<file path="config.mk">
export PLATFORM = asap7
export DESIGN_NAME = atm_transaction
export DESIGN_NICKNAME = d
export VERILOG_FILES = /design/src/rtl/atm_transaction.sv
export SDC_FILE = /design/constraint.sdc
export NUM_CORES = 1
export LEC_CHECK = 0
export ABC_AREA = 0
export BUFFER_PORTS_ARGS = -buffer_cell BUFx4_ASAP7_75t_R
export CAP_MARGIN = 20
export CORE_MARGIN = 0.5
export CORE_UTILIZATION = 59
export CORNER = TC
export DETAILED_ROUTE_END_ITERATION = 10
export PLACE_DENSITY = 0.83
export SLEW_MARGIN = 40
export SYNTH_ARGS = -nofsm -noshare
export SYNTH_HDL_FRONTEND = slang
export SYNTH_SLANG_ARGS = --single-unit
</file>
<file path="constraint.sdc">
# times in ps, capacitances in fF
create_clock -name clk -period 520 [get_ports clk]
set_input_delay 52 -clock clk [delete_from_list [all_inputs] [get_ports clk]]
set_output_delay 52 -clock clk [all_outputs]
set_load 2 [all_outputs]
</file>
<file path="src/rtl/atm_transaction.sv">
// rtl/atm_transaction.sv - ATM session controller: card auth, balance ops, lockout and timeout.
module atm_transaction #(
  parameter int balance_width  = 20,
  parameter int max_tries      = 3,
  parameter int timeout_cycles = 1024
) (
  input  logic                     clk,
  input  logic                     rst,
  input  logic                     card_in,
  input  logic                     psw_submit,
  input  logic                     wrong_psw,
  input  logic [balance_width-1:0] balance,
  input  logic                     op_valid,
  input  logic [1:0]               op_code,
  input  logic [balance_width-1:0] amount,
  output logic [balance_width-1:0] updated_balance,
  output logic                     op_done,
  output logic [balance_width-1:0] display_balance,
  output logic [1:0]               err,
  output logic                     authed,
  output logic                     card_retained,
  output logic                     eject
);

  localparam int try_w = $clog2(max_tries + 1);
  localparam int tmo_w = $clog2(timeout_cycles + 1);

  typedef enum logic [2:0] {IDLE, AUTH, CHECK, MENU, EXEC, LOCKED} state_t;

  state_t                   state, next_state;
  logic [try_w-1:0]         try_cnt;
  logic [tmo_w-1:0]         idle_cnt;
  logic                     wait_remove;
  logic [1:0]               op_q;
  logic [balance_width-1:0] amt_q;
  logic [balance_width:0]   sum;
  logic [balance_width-1:0] exec_val;
  logic [1:0]               exec_err;
  logic                     last_try;
  logic                     timeout_hit;

  assign last_try      = (try_cnt == try_w'(max_tries - 1));
  assign timeout_hit   = (idle_cnt == tmo_w'(timeout_cycles - 1));
  assign sum           = {1'b0, balance} + {1'b0, amt_q};
  assign authed        = (state == MENU) || (state == EXEC);
  assign card_retained = (state == LOCKED);

  // Errors leave the balance untouched; the unchanged value is still written back.
  always_comb begin
    exec_val = balance;
    exec_err = 2'b00;
    case (op_q)
      2'b01: begin
        if (amt_q == '0)             exec_err = 2'b11;
        else if (sum[balance_width]) exec_err = 2'b10;
        else                         exec_val = sum[balance_width-1:0];
      end
      2'b10: begin
        if (amt_q == '0)         exec_err = 2'b11;
        else if (amt_q > balance) exec_err = 2'b01;
        else                      exec_val = balance - amt_q;
      end
      default: ;
    endcase
  end

  always_ff @(posedge clk) begin
    if (rst) state <= IDLE;
    else     state <= next_state;
  end

  always_comb begin
    next_state = state;
    case (state)
      IDLE:   if (card_in) next_state = AUTH;
      AUTH: begin
        if (!card_in)        next_state = IDLE;
        else if (psw_submit) next_state = CHECK;
      end
      CHECK: begin
        if (!card_in)       next_state = IDLE;
        else if (wrong_psw) next_state = last_try ? LOCKED : AUTH;
        else                next_state = MENU;
      end
      MENU: begin
        if (!card_in)                                         next_state = IDLE;
        else if (!wait_remove && op_valid && op_code != 2'b11) next_state = EXEC;
      end
      EXEC:    next_state = card_in ? MENU : IDLE;
      LOCKED:  next_state = LOCKED;
      default: next_state = IDLE;
    endcase
  end

  always_ff @(posedge clk) begin
    if (rst) begin
      try_cnt         <= '0;
      idle_cnt        <= '0;
      wait_remove     <= 1'b0;
      op_q            <= 2'b00;
      amt_q           <= '0;
      updated_balance <= '0;
      display_balance <= '0;
      err             <= 2'b00;
      op_done         <= 1'b0;
      eject           <= 1'b0;
    end else begin
      op_done <= 1'b0;
      eject   <= 1'b0;
      case (state)
        IDLE: begin
          wait_remove <= 1'b0;
          if (card_in) try_cnt <= '0;
        end
        CHECK: if (card_in) begin
          if (wrong_psw) begin
            try_cnt <= try_cnt + try_w'(1);
          end else begin
            updated_balance <= balance;
            display_balance <= balance;
            idle_cnt        <= '0;
            wait_remove     <= 1'b0;
          end
        end
        // After exit or timeout the session parks here until the card is pulled.
        MENU: if (card_in && !wait_remove) begin
          if (op_valid) begin
            err      <= 2'b00;
            idle_cnt <= '0;
            op_q     <= op_code;
            amt_q    <= amount;
            if (op_code == 2'b11) begin
              eject       <= 1'b1;
              wait_remove <= 1'b1;
            end
          end else if (timeout_hit) begin
            eject       <= 1'b1;
            wait_remove <= 1'b1;
          end else begin
            idle_cnt <= idle_cnt + tmo_w'(1);
          end
        end
        EXEC: if (card_in) begin
          op_done         <= 1'b1;
          updated_balance <= exec_val;
          display_balance <= exec_val;
          err             <= exec_err;
        end
        default: ;
      endcase
    end
  end

endmodule
</file>
==> qor.yml, run 1 <==
grt.total_usage: 0.1385
cts.sinks: 63
rr_worst_depth: 12
place_hpwl_mm: 1.419
rows: 44
syn_area_sq_um: 84.48
period_needed_ps: 486.4
die_height_microns: 12.97
finClkSkew_ps: 4.192
vias: 6953
synth_fa_ha_area_frac: 0.03504
seq_area_frac_synth: 0.2175
synthSimpleGateAreaFrac: 0.1978
grt_max_degree: 32
cellInternalPower_mw: 0.2423
path_max_fanout: 25
cp_top_family: "compound AO/OA/AOI/OAI gates"
final.setup.worst_slack_ps: 33.60
powerDensity_nw_per_um2: 3698
final_area_sq_um: 93.76
path_common_cell: "OA211x2"
hold_path.class: "input port to register"
area_growth_pct: 10.99
num_antenna_cells: 0
p_leak_nw: 93.11
timing.fmax_ghz: 2.056
place.port_buffers: 93
p_clk_frac: 0.296
slew_headroom: 0.4488
cts-buffers-inserted: 9
p_sw_frac: 0.3008
required_ps: 580
ir_drop_mv: 1.322
crit_buf_inv: 1
min_path_cells: 2
core_sq_um: 141.1
critPathLaunchType: "register"
nFillCells: 782
switchingPower_mw: 0.1043
fp.dieArea_sq_um: 168.1
gp_congestion: 0.5886
synth_nets: 784
async_reset_ff_frac: 0
path_clk_slew_ps: 21
period_share: 0.9354
synth_cells: 735
critical_path_arrival_ps: 546
endpoint_kind: "register"
syn_area_per_cell_sq_um: 0.1149
synth_comb_area_leader: "compound AO/OA/AOI/OAI gates"
drc_errors: 0
grt_pass1_vias: 6286
post-place-ws_ps: 43.96
drt-initial-drc-count: 225
grt_remaining_overflow: 0
yosysUniqueCellTypes: 38
grt_pass1_wl_mm: 2.966
final_layout_size_suffix_gt1_frac: 0.4298
seqPwrFrac: 0.436
start_util: 0.5986
via_per_inst: 7.974
cts_hold_buf: 0
setup_tns_ps: 0
fin_nets: 829
cts_tree: "built"
rsz0062_at_grt: "false"
synth_xor_area_frac: 0.07784
synth-compound-area-share: 0.3678
drv_cap: 0
pwr-share-comb: 0.268
path_depth: 12
cts_max_path_buffers: 2
hold_viol: 0
finalPower_mw: 0.3467
h-tree-depth: 3
crit_type: "register to register"
setup_viol: 0
status: "completed"
avgRoutedWirePerCell_microns: 2.157
instances_no_fill: 872
die_x_microns: 12.97
wl_mm: 1.881
path_cells: "INVx1 > AND2x2 > FAx1 > MAJx2 > MAJx2 > OA211x2 > OA21x2 > OA211x2 > AO221x1 > AO22x1 > AO221x1 > OA211x2"
firstDrtPassIters: 4
placedCellCount: 857
root_buffer: "BUFx4"
worst_pin_slew_ps: 176.4
slowest_stage: "DFFHQNx1"
synthFlopType: "DFFHQNx1"
post_dp_cell_area_sq_um: 92.20
cts_setup_buffers: 0
clkLatencyLatePin_ps: 64
ant_nets: 0
slowest_delay_ps: 69
cts_resized: 0
maxSlewViolCount: 0
ios: 94
yosysWarnings: 1
ys_seq_elements: 63
-- worst register-to-register path, stage by stage (launching register included) --
cell and delay [ps]:
DFFHQNx1 69, INVx1 23, AND2x2 25, FAx1 26, MAJx2 37, MAJx2 31
OA211x2 37, OA21x2 32, OA211x2 62, AO221x1 52, AO22x1 26, AO221x1 27
OA211x2 35
-- cell usage after synthesis, drive strengths merged (3+ instances only) --
| master | instances | share of area |
|---|---|---|
| AOI211 | 5 | 0.010 |
| AND5 | 4 | 0.0055 |
| OAI21 | 12 | 0.017 |
| OR4 | 5 | 0.0060 |
| AND2 | 38 | 0.039 |
| AND4 | 12 | 0.014 |
| INV | 92 | 0.048 |
| OR2 | 16 | 0.017 |
| DFFHQN | 63 | 0.22 |
| OR3 | 17 | 0.018 |
| BUF | 64 | 0.056 |
| AOI221 | 4 | 0.0097 |
| AOI21 | 16 | 0.022 |
| XNOR2 | 24 | 0.046 |
| XOR2 | 17 | 0.032 |
| MAJ | 21 | 0.033 |
| OA211 | 67 | 0.093 |
| AO221 | 29 | 0.050 |
| NOR2 | 26 | 0.027 |
| AO21 | 78 | 0.081 |
| OA21 | 34 | 0.041 |
| NAND2 | 33 | 0.034 |
| NOR3 | 3 | 0.0057 |
| AO22 | 6 | 0.0093 |
| AND3 | 24 | 0.025 |
| AO32 | 10 | 0.014 |
-- routing by layer --
metal,up-vias,wire length [microns],GRT usage
M1,2705,-,-
M2,3641,677,0.3358
M3,538,915,0.2758
M4,67,243,0.02653
M5,2,44,0.03322
M6,0,0,0
M7,-,0,0
-- cells in the final DEF (no fill, tap or decap), drive strengths merged, types with 3 or more instances in the layout --
master and instances:
AND4 12, AND2 38, DFFHQN 63, OAI21 12, NOR2 26, AND5 4
OR3 17, AOI21 16, XOR2 17, MAJ 21, NAND2 33, OA21 34
OA211 67, AO221 29, OR4 5, AOI211 5, BUF 111, AO22 6
AOI221 4, NOR3 3, AND3 24, AO32 10, OR2 16, AO21 78
XNOR2 24, INV 94
-- path summary, 6_finish.rpt --
kind,start,endpoint,slack (ps)
worst max-delay path,amt_q[0]$_SDFFE_PP0P_,display_balance[3]$_SDFFE_PP0P_,34
worst min-delay path,rst,idle_cnt[7]$_SDFFE_PP0P_,19
worst max register to register,amt_q[0]$_SDFFE_PP0P_,display_balance[3]$_SDFFE_PP0P_,34
worst min register to register,display_balance[15]$_SDFFE_PP0P_,display_balance[15]$_SDFFE_PP0P_,63
-- metrics by stage --
stage                     hold WS [ps]    util
final                            18.64  0.6644
after global routing             16.34  0.6644
after CTS                        17.63  0.6644
after detailed placement         62.09  0.6533
after global placement           61.79  0.6533
after floorplan                  50.11       -
-- registers in the layout, indices dropped and copies added (netlist names) --
signal           flops
display_balance     20
err                  2
idle_cnt            11
amt_q               20
op_q                 2
op_done              1
wait_remove          1
state                3
eject                1
try_cnt              2
-- power by group through the flow --
stage	Sequential (mW)	Clock, mW	Combinational, mW
after global placement	0.157	0	0.0912
after CTS	0.151	0.103	0.0924
after floorplan	0.155	0	0.0735
after global routing	0.151	0.108	0.0966
final	0.151	0.103	0.0931
after detailed placement	0.157	0	0.0922
-- final cells by class --
class                      instances  area [sq um]  share of cell area
clock inverter                     2        0.1750            0.001866
clock buffer                      13         1.385             0.01477
sequential                        63         18.37              0.1959
multi-input combinational        516         57.31              0.6113
inverter                          92         4.024             0.04292
tap                               88         2.566             0.02737
timing repair buffer              98         9.929              0.1059
-- kinds of logic after synthesis --
| group | count (synthesis) |
|---|---|
| AO/OA/AOI/OAI | 271 |
| XOR/XNOR | 41 |
| adder cells (fa/ha/maj) | 22 |
| buffers and inverters | 156 |
| flip-flops | 63 |
| AND/OR/NAND/NOR | 182 |
Note: power is estimated with default switching activity, not from simulation.
==> run 2: changes to the inputs <==
--- a/config.mk
+++ b/config.mk
@@ -8,11 +8,13 @@
 export ABC_AREA = 0
 export BUFFER_PORTS_ARGS = -buffer_cell BUFx4_ASAP7_75t_R
 export CAP_MARGIN = 20
+export CELL_PAD_IN_SITES_DETAIL_PLACEMENT = 1
+export CELL_PAD_IN_SITES_GLOBAL_PLACEMENT = 1
 export CORE_MARGIN = 0.5
-export CORE_UTILIZATION = 59
+export CORE_UTILIZATION = 46
 export CORNER = TC
 export DETAILED_ROUTE_END_ITERATION = 10
-export PLACE_DENSITY = 0.83
+export PLACE_DENSITY_LB_ADDON = 0.1
 export SLEW_MARGIN = 40
 export SYNTH_ARGS = -nofsm -noshare
 export SYNTH_HDL_FRONTEND = slang
==> qor.yml, run 2 (same netlist as run 1, synthesis figures left out) <==
maxSlewViolCount: 0
cts_tree: "built"
cts_hold_buf: 0
cts-buffers-inserted: 9
period_share: 0.9387
grt_max_degree: 30
hold_path.class: "input port to register"
crit_type: "register to register"
timing.fmax_ghz: 2.049
cts_max_path_buffers: 2
grt.total_usage: 0.1265
core_sq_um: 182.3
avgRoutedWirePerCell_microns: 2.479
root_buffer: "BUFx4"
vias: 7176
rows: 50
grt_pass1_wl_mm: 3.392
instances_no_fill: 887
p_leak_nw: 93.65
rr_worst_depth: 12
rsz0062_at_grt: "false"
gp_congestion: 0.5957
cellInternalPower_mw: 0.2348
hp-start: "rst"
path_max_fanout: 25
drv_cap: 0
seqPwrFrac: 0.437
powerDensity_nw_per_um2: 3664
clkLatencyLatePin_ps: 64
p_sw_frac: 0.3204
critical_path_arrival_ps: 547
ir_drop_mv: 1.224
ant_nets: 0
ios: 94
place_hpwl_mm: 1.664
start_util: 0.4635
reg_top3: "amt_q: 20 flops, display_balance: 20 flops, idle_cnt: 11 flops"
fin_nets: 831
period_needed_ps: 488.1
die_x_microns: 14.55
post_dp_cell_area_sq_um: 92.55
cts_resized: 0
num_antenna_cells: 0
firstDrtPassIters: 4
drc_errors: 0
die_height_microns: 14.55
endpoint_kind: "register"
min_path_cells: 2
timing.rr.end: "display_balance[3]$_SDFFE_PP0P_"
finClkSkew_ps: 4.647
slew_headroom: 0.4722
drt-initial-drc-count: 240
required_ps: 579
hold_end: "idle_cnt[7]$_SDFFE_PP0P_"
cts.sinks: 63
setup_viol: 0
h-tree-depth: 3
switchingPower_mw: 0.1107
p_clk_frac: 0.290
area_growth_pct: 11.65
final_area_sq_um: 94.32
setup_tns_ps: 0
wl_mm: 2.199
layout_common_cells: "BUFx4 (102), INVx1 (92), AO21x1 (78), OA211x2 (67), DFFHQNx1 (63)"
via_per_inst: 8.090
placedCellCount: 869
worst_pin_slew_ps: 168.9
final_layout_size_suffix_gt1_frac: 0.4320
cts_setup_buffers: 0
mostFrequentLayoutCell: "BUFx4"
place.port_buffers: 93
r2r_setup_slack_ps: 32
critPathLaunchType: "register"
fp.dieArea_sq_um: 211.7
pwr-share-comb: 0.273
grt_pass1_vias: 6767
hold_viol: 0
status: "completed"
reg2reg_from: "amt_q[0]$_SDFFE_PP0P_"
path_clk_slew_ps: 24
grt_remaining_overflow: 0
==> run 2: changes by cell type in the layout (fill, tap and decap cells not counted) <==
cell	before	now
BUFx4f	1	2
BUFx6f	0	1
BUFx2	2	1
BUFx10	1	0
INVx3	1	4
==> run 2: worst max path at each step <==
| stage | from | to | slack (ps) | depth (start not counted) |
|---|---|---|---|---|
| floorplan | amt_q[0]$_SDFFE_PP0P_ | display_balance[10]$_SDFFE_PP0P_ | 76 | 13 |
| global placement | amt_q[0]$_SDFFE_PP0P_ | display_balance[10]$_SDFFE_PP0P_ | 46 | 12 |
| detailed placement | amt_q[0]$_SDFFE_PP0P_ | display_balance[10]$_SDFFE_PP0P_ | 41 | 12 |
| CTS | amt_q[0]$_SDFFE_PP0P_ | display_balance[3]$_SDFFE_PP0P_ | 34 | 12 |
| global route | amt_q[0]$_SDFFE_PP0P_ | display_balance[3]$_SDFFE_PP0P_ | 18 | 12 |
| finish | amt_q[0]$_SDFFE_PP0P_ | display_balance[3]$_SDFFE_PP0P_ | 32 | 12 |
==> run 2: layout make-up <==
type,instances,area [sq um]
Fill cell,1305,87.93
Tap cell,100,2.916
Sequential cell,63,18.37
Clock inverter,5,0.3937
Clock buffer,11,1.108
Timing Repair Buffer,100,10.19
Inverter,92,4.024
Multi-Input combinational cell,516,57.31
==> run 2: per-stage QoR <==
step                      hold slack (ps)    util  power, mW  setup WS (ps)
after floorplan                     50.11       -     0.2288          75.67
after global placement              62.45  0.5078     0.2496          46.46
after detailed placement            62.85  0.5078     0.2508          40.83
after CTS                           15.68  0.5161     0.3464          34.16
after global routing                14.07  0.5175     0.3554          18.25
final                               17.79  0.5175     0.3456          31.88
==> run 2: power groups by stage <==
stage	combinational (mW)	clock (mW)	sequential [mW]
3_5_place_dp	0.0936	0	0.157
5_1_grt	0.0982	0.106	0.151
2_1_floorplan	0.0735	0	0.155
6_report	0.0943	0.100	0.151
3_3_place_gp	0.0925	0	0.157
4_1_cts	0.0939	0.102	0.151
==> run 2: layer usage <==
metal	GRT usage	up-vias	wire, microns
M1	-	2710	-
M2	0.3083	3981	893
M3	0.2507	418	1058
M4	0.02257	67	192
M5	0.03108	0	53
M6	0	0	0
M7	0	-	0
==> run 2: worst max-delay path: stages, from the launching register on <==
cell	delay (ps)
DFFHQNx1	70
INVx1	23
AND2x2	25
FAx1	27
MAJx2	37
MAJx2	31
OA211x2	38
OA21x2	31
OA211x2	65
AO221x1	44
AO22x1	26
AO221x1	27
OA211x2	35
==> run 3: changes to the inputs <==
--- a/config.mk
+++ b/config.mk
@@ -5,7 +5,7 @@
 export SDC_FILE = /design/constraint.sdc
 export NUM_CORES = 1
 export LEC_CHECK = 0
-export ABC_AREA = 0
+export ABC_AREA = 1
 export BUFFER_PORTS_ARGS = -buffer_cell BUFx4_ASAP7_75t_R
 export CAP_MARGIN = 20
 export CELL_PAD_IN_SITES_DETAIL_PLACEMENT = 1
==> qor.yml, run 3 <==
avgRoutedWirePerCell_microns: 2.324
rsz0062_at_grt: "false"
slew_headroom: 0.4622
final_layout_size_suffix_gt1_frac: 0.2805
status: "completed"
gp_congestion: 0.5974
powerDensity_nw_per_um2: 4074
place_hpwl_mm: 2.102
syn_area_per_cell_sq_um: 0.1085
fin_nets: 1053
hold_viol: 0
slowest_delay_ps: 77
period_share: 0.8135
synth_top_area_share: 0.1792
post-synth-top-count-cell: "INVx1"
ir_drop_mv: 1.320
fp.dieArea_sq_um: 253.7
core_sq_um: 220.5
path_common_cell: "OAI21x1"
rows: 55
path_depth: 12
setup_tns_ps: 0
path_max_fanout: 13
slowest_stage: "DFFHQNx1"
required_ps: 572
synth_nets: 994
maxSlewViolCount: 0
start_util: 0.4649
crit_type: "register to register"
timing.fmax_ghz: 2.364
path_clk_slew_ps: 27
clkLatencyLatePin_ps: 65
cts_resized: 0
final.setup.worst_slack_ps: 96.99
grt_pass1_wl_mm: 3.977
final_util: 0.5145
critical_path_arrival_ps: 475
endpoint_kind: "register"
cts-buffers-inserted: 9
die_x_microns: 15.93
min_path_cells: 3
mostFrequentLayoutCell: "INVx1"
vias: 8022
worst_pin_slew_ps: 172.1
reg_top3: "amt_q: 20 flops, display_balance: 20 flops, idle_cnt: 11 flops"
period_needed_ps: 423.0
place.port_buffers: 93
finClkSkew_ps: 5.157
synthFlopType: "DFFHQNx1"
drc_errors: 0
ant_nets: 0
ys_seq_elements: 63
grt_pass1_vias: 7608
synth_top_area_cell: "DFFHQNx1"
cts_tree: "built"
cts_max_path_buffers: 2
die_height_microns: 15.93
placedCellCount: 1099
critPathLaunchType: "register"
path_cells: "NOR2x1 > FAx1 > AOI21x1 > OAI21x1 > NOR3x1 > OAI21x1 > OAI21x1 > NOR2x2 > INVx4 > AOI21x1 > OAI21x1 > AOI21x1"
yosysUniqueCellTypes: 39
nFillCells: 1666
h-tree-depth: 3
cts.sinks: 63
grt_max_degree: 34
cp_top_family: "compound AO/OA/AOI/OAI gates"
drt-initial-drc-count: 157
drv_cap: 0
p_leak_nw: 106.9
crit_buf_inv: 1
ios: 94
whs_ps: 17.47
seq_area_frac_synth: 0.1792
synth_commonest_cells: "INVx1 (148), NAND2x1 (106), AOI21x1 (97)"
synth_cells: 945
hold_path.class: "input port to register"
post-place-ws_ps: 79.93
async_reset_ff_frac: 0
cts_hold_buf: 0
layout_common_cells: "INVx1 (147), NAND2x1 (106), BUFx4 (102), AOI21x1 (97), NOR2x1 (87)"
grt.total_usage: 0.1284
yosysWarnings: 1
cts_setup_buffers: 0
area_growth_pct: 10.68
syn_area_sq_um: 102.5
rr_worst_depth: 12
wl_mm: 2.601
setup_viol: 0
via_per_inst: 7.169
root_buffer: "BUFx4"
firstDrtPassIters: 4
instances_no_fill: 1119
grt_remaining_overflow: 0
yosys-top-cells-area: "DFFHQNx1 (18%), AOI21x1 (11%), OAI21x1 (9.1%)"
num_antenna_cells: 0
[run 3: cells by family after synthesis]
logic type      after synthesis  synth area share
flops                        63            0.1792
compound gates              292            0.3112
buf+inv                     209            0.1192
xor+xnor                     56           0.08761
simple gates                317            0.2919
fa+ha+maj                     8           0.01095
[run 3: worst paths after layout]
kind                                 start                               end  slack (ps)
hold reg to reg   wait_remove$_SDFFE_PP0P_          wait_remove$_SDFFE_PP0P_          60
hold / removal                 balance[13]  display_balance[13]$_SDFFE_PP0P_          17
setup / recovery     amt_q[0]$_SDFFE_PP0P_  display_balance[19]$_SDFFE_PP0P_          97
setup reg to reg     amt_q[0]$_SDFFE_PP0P_  display_balance[19]$_SDFFE_PP0P_          97
[run 3: metrics by stage]
step | instance area [sq um] | total power [mW]
2_1_floorplan | 102.5 | 0.2840
3_3_place_gp | 110.5 | 0.3126
3_5_place_dp | 110.5 | 0.3129
4_1_cts | 113.0 | 0.4641
5_1_grt | 113.5 | 0.4758
6_report | 113.5 | 0.4622
[run 3: layout make-up]
class | instances | area (sq um) | share of cell area
clock buffers | 13 | 2.202 | 0.01940
inverters | 154 | 6.896 | 0.06078
repair buffers | 103 | 10.57 | 0.09316
flip-flops and latches | 63 | 18.37 | 0.1619
well taps | 110 | 3.208 | 0.02827
multi-input cells | 673 | 71.92 | 0.6339
clock inverters | 3 | 0.2916 | 0.002570
[run 3: power by group]
group	switching (mW)	internal [mW]
Combinational	0.0873	0.0626
Sequential	0.00529	0.152
Clock	0.0665	0.0886
[run 3: per-layer routing]
metal	part of all wire	wire, microns	vias up	GRT usage
M7	0	0	-	0
M6	0	0	0	0
M5	0.016	42	0	0.02028
M4	0.059	153	57	0.01801
M3	0.50	1297	319	0.2702
M2	0.43	1107	4471	0.3097
M1	-	-	3175	-
[run 3: worst register-to-register path, stage delays in order, from the launching register on]
cell and delay, ps:
DFFHQNx1 77, NOR2x1 36, FAx1 63, AOI21x1 24
OAI21x1 19, NOR3x1 18, OAI21x1 22, OAI21x1 37
NOR2x2 32, INVx4 30, AOI21x1 25, OAI21x1 12
AOI21x1 15
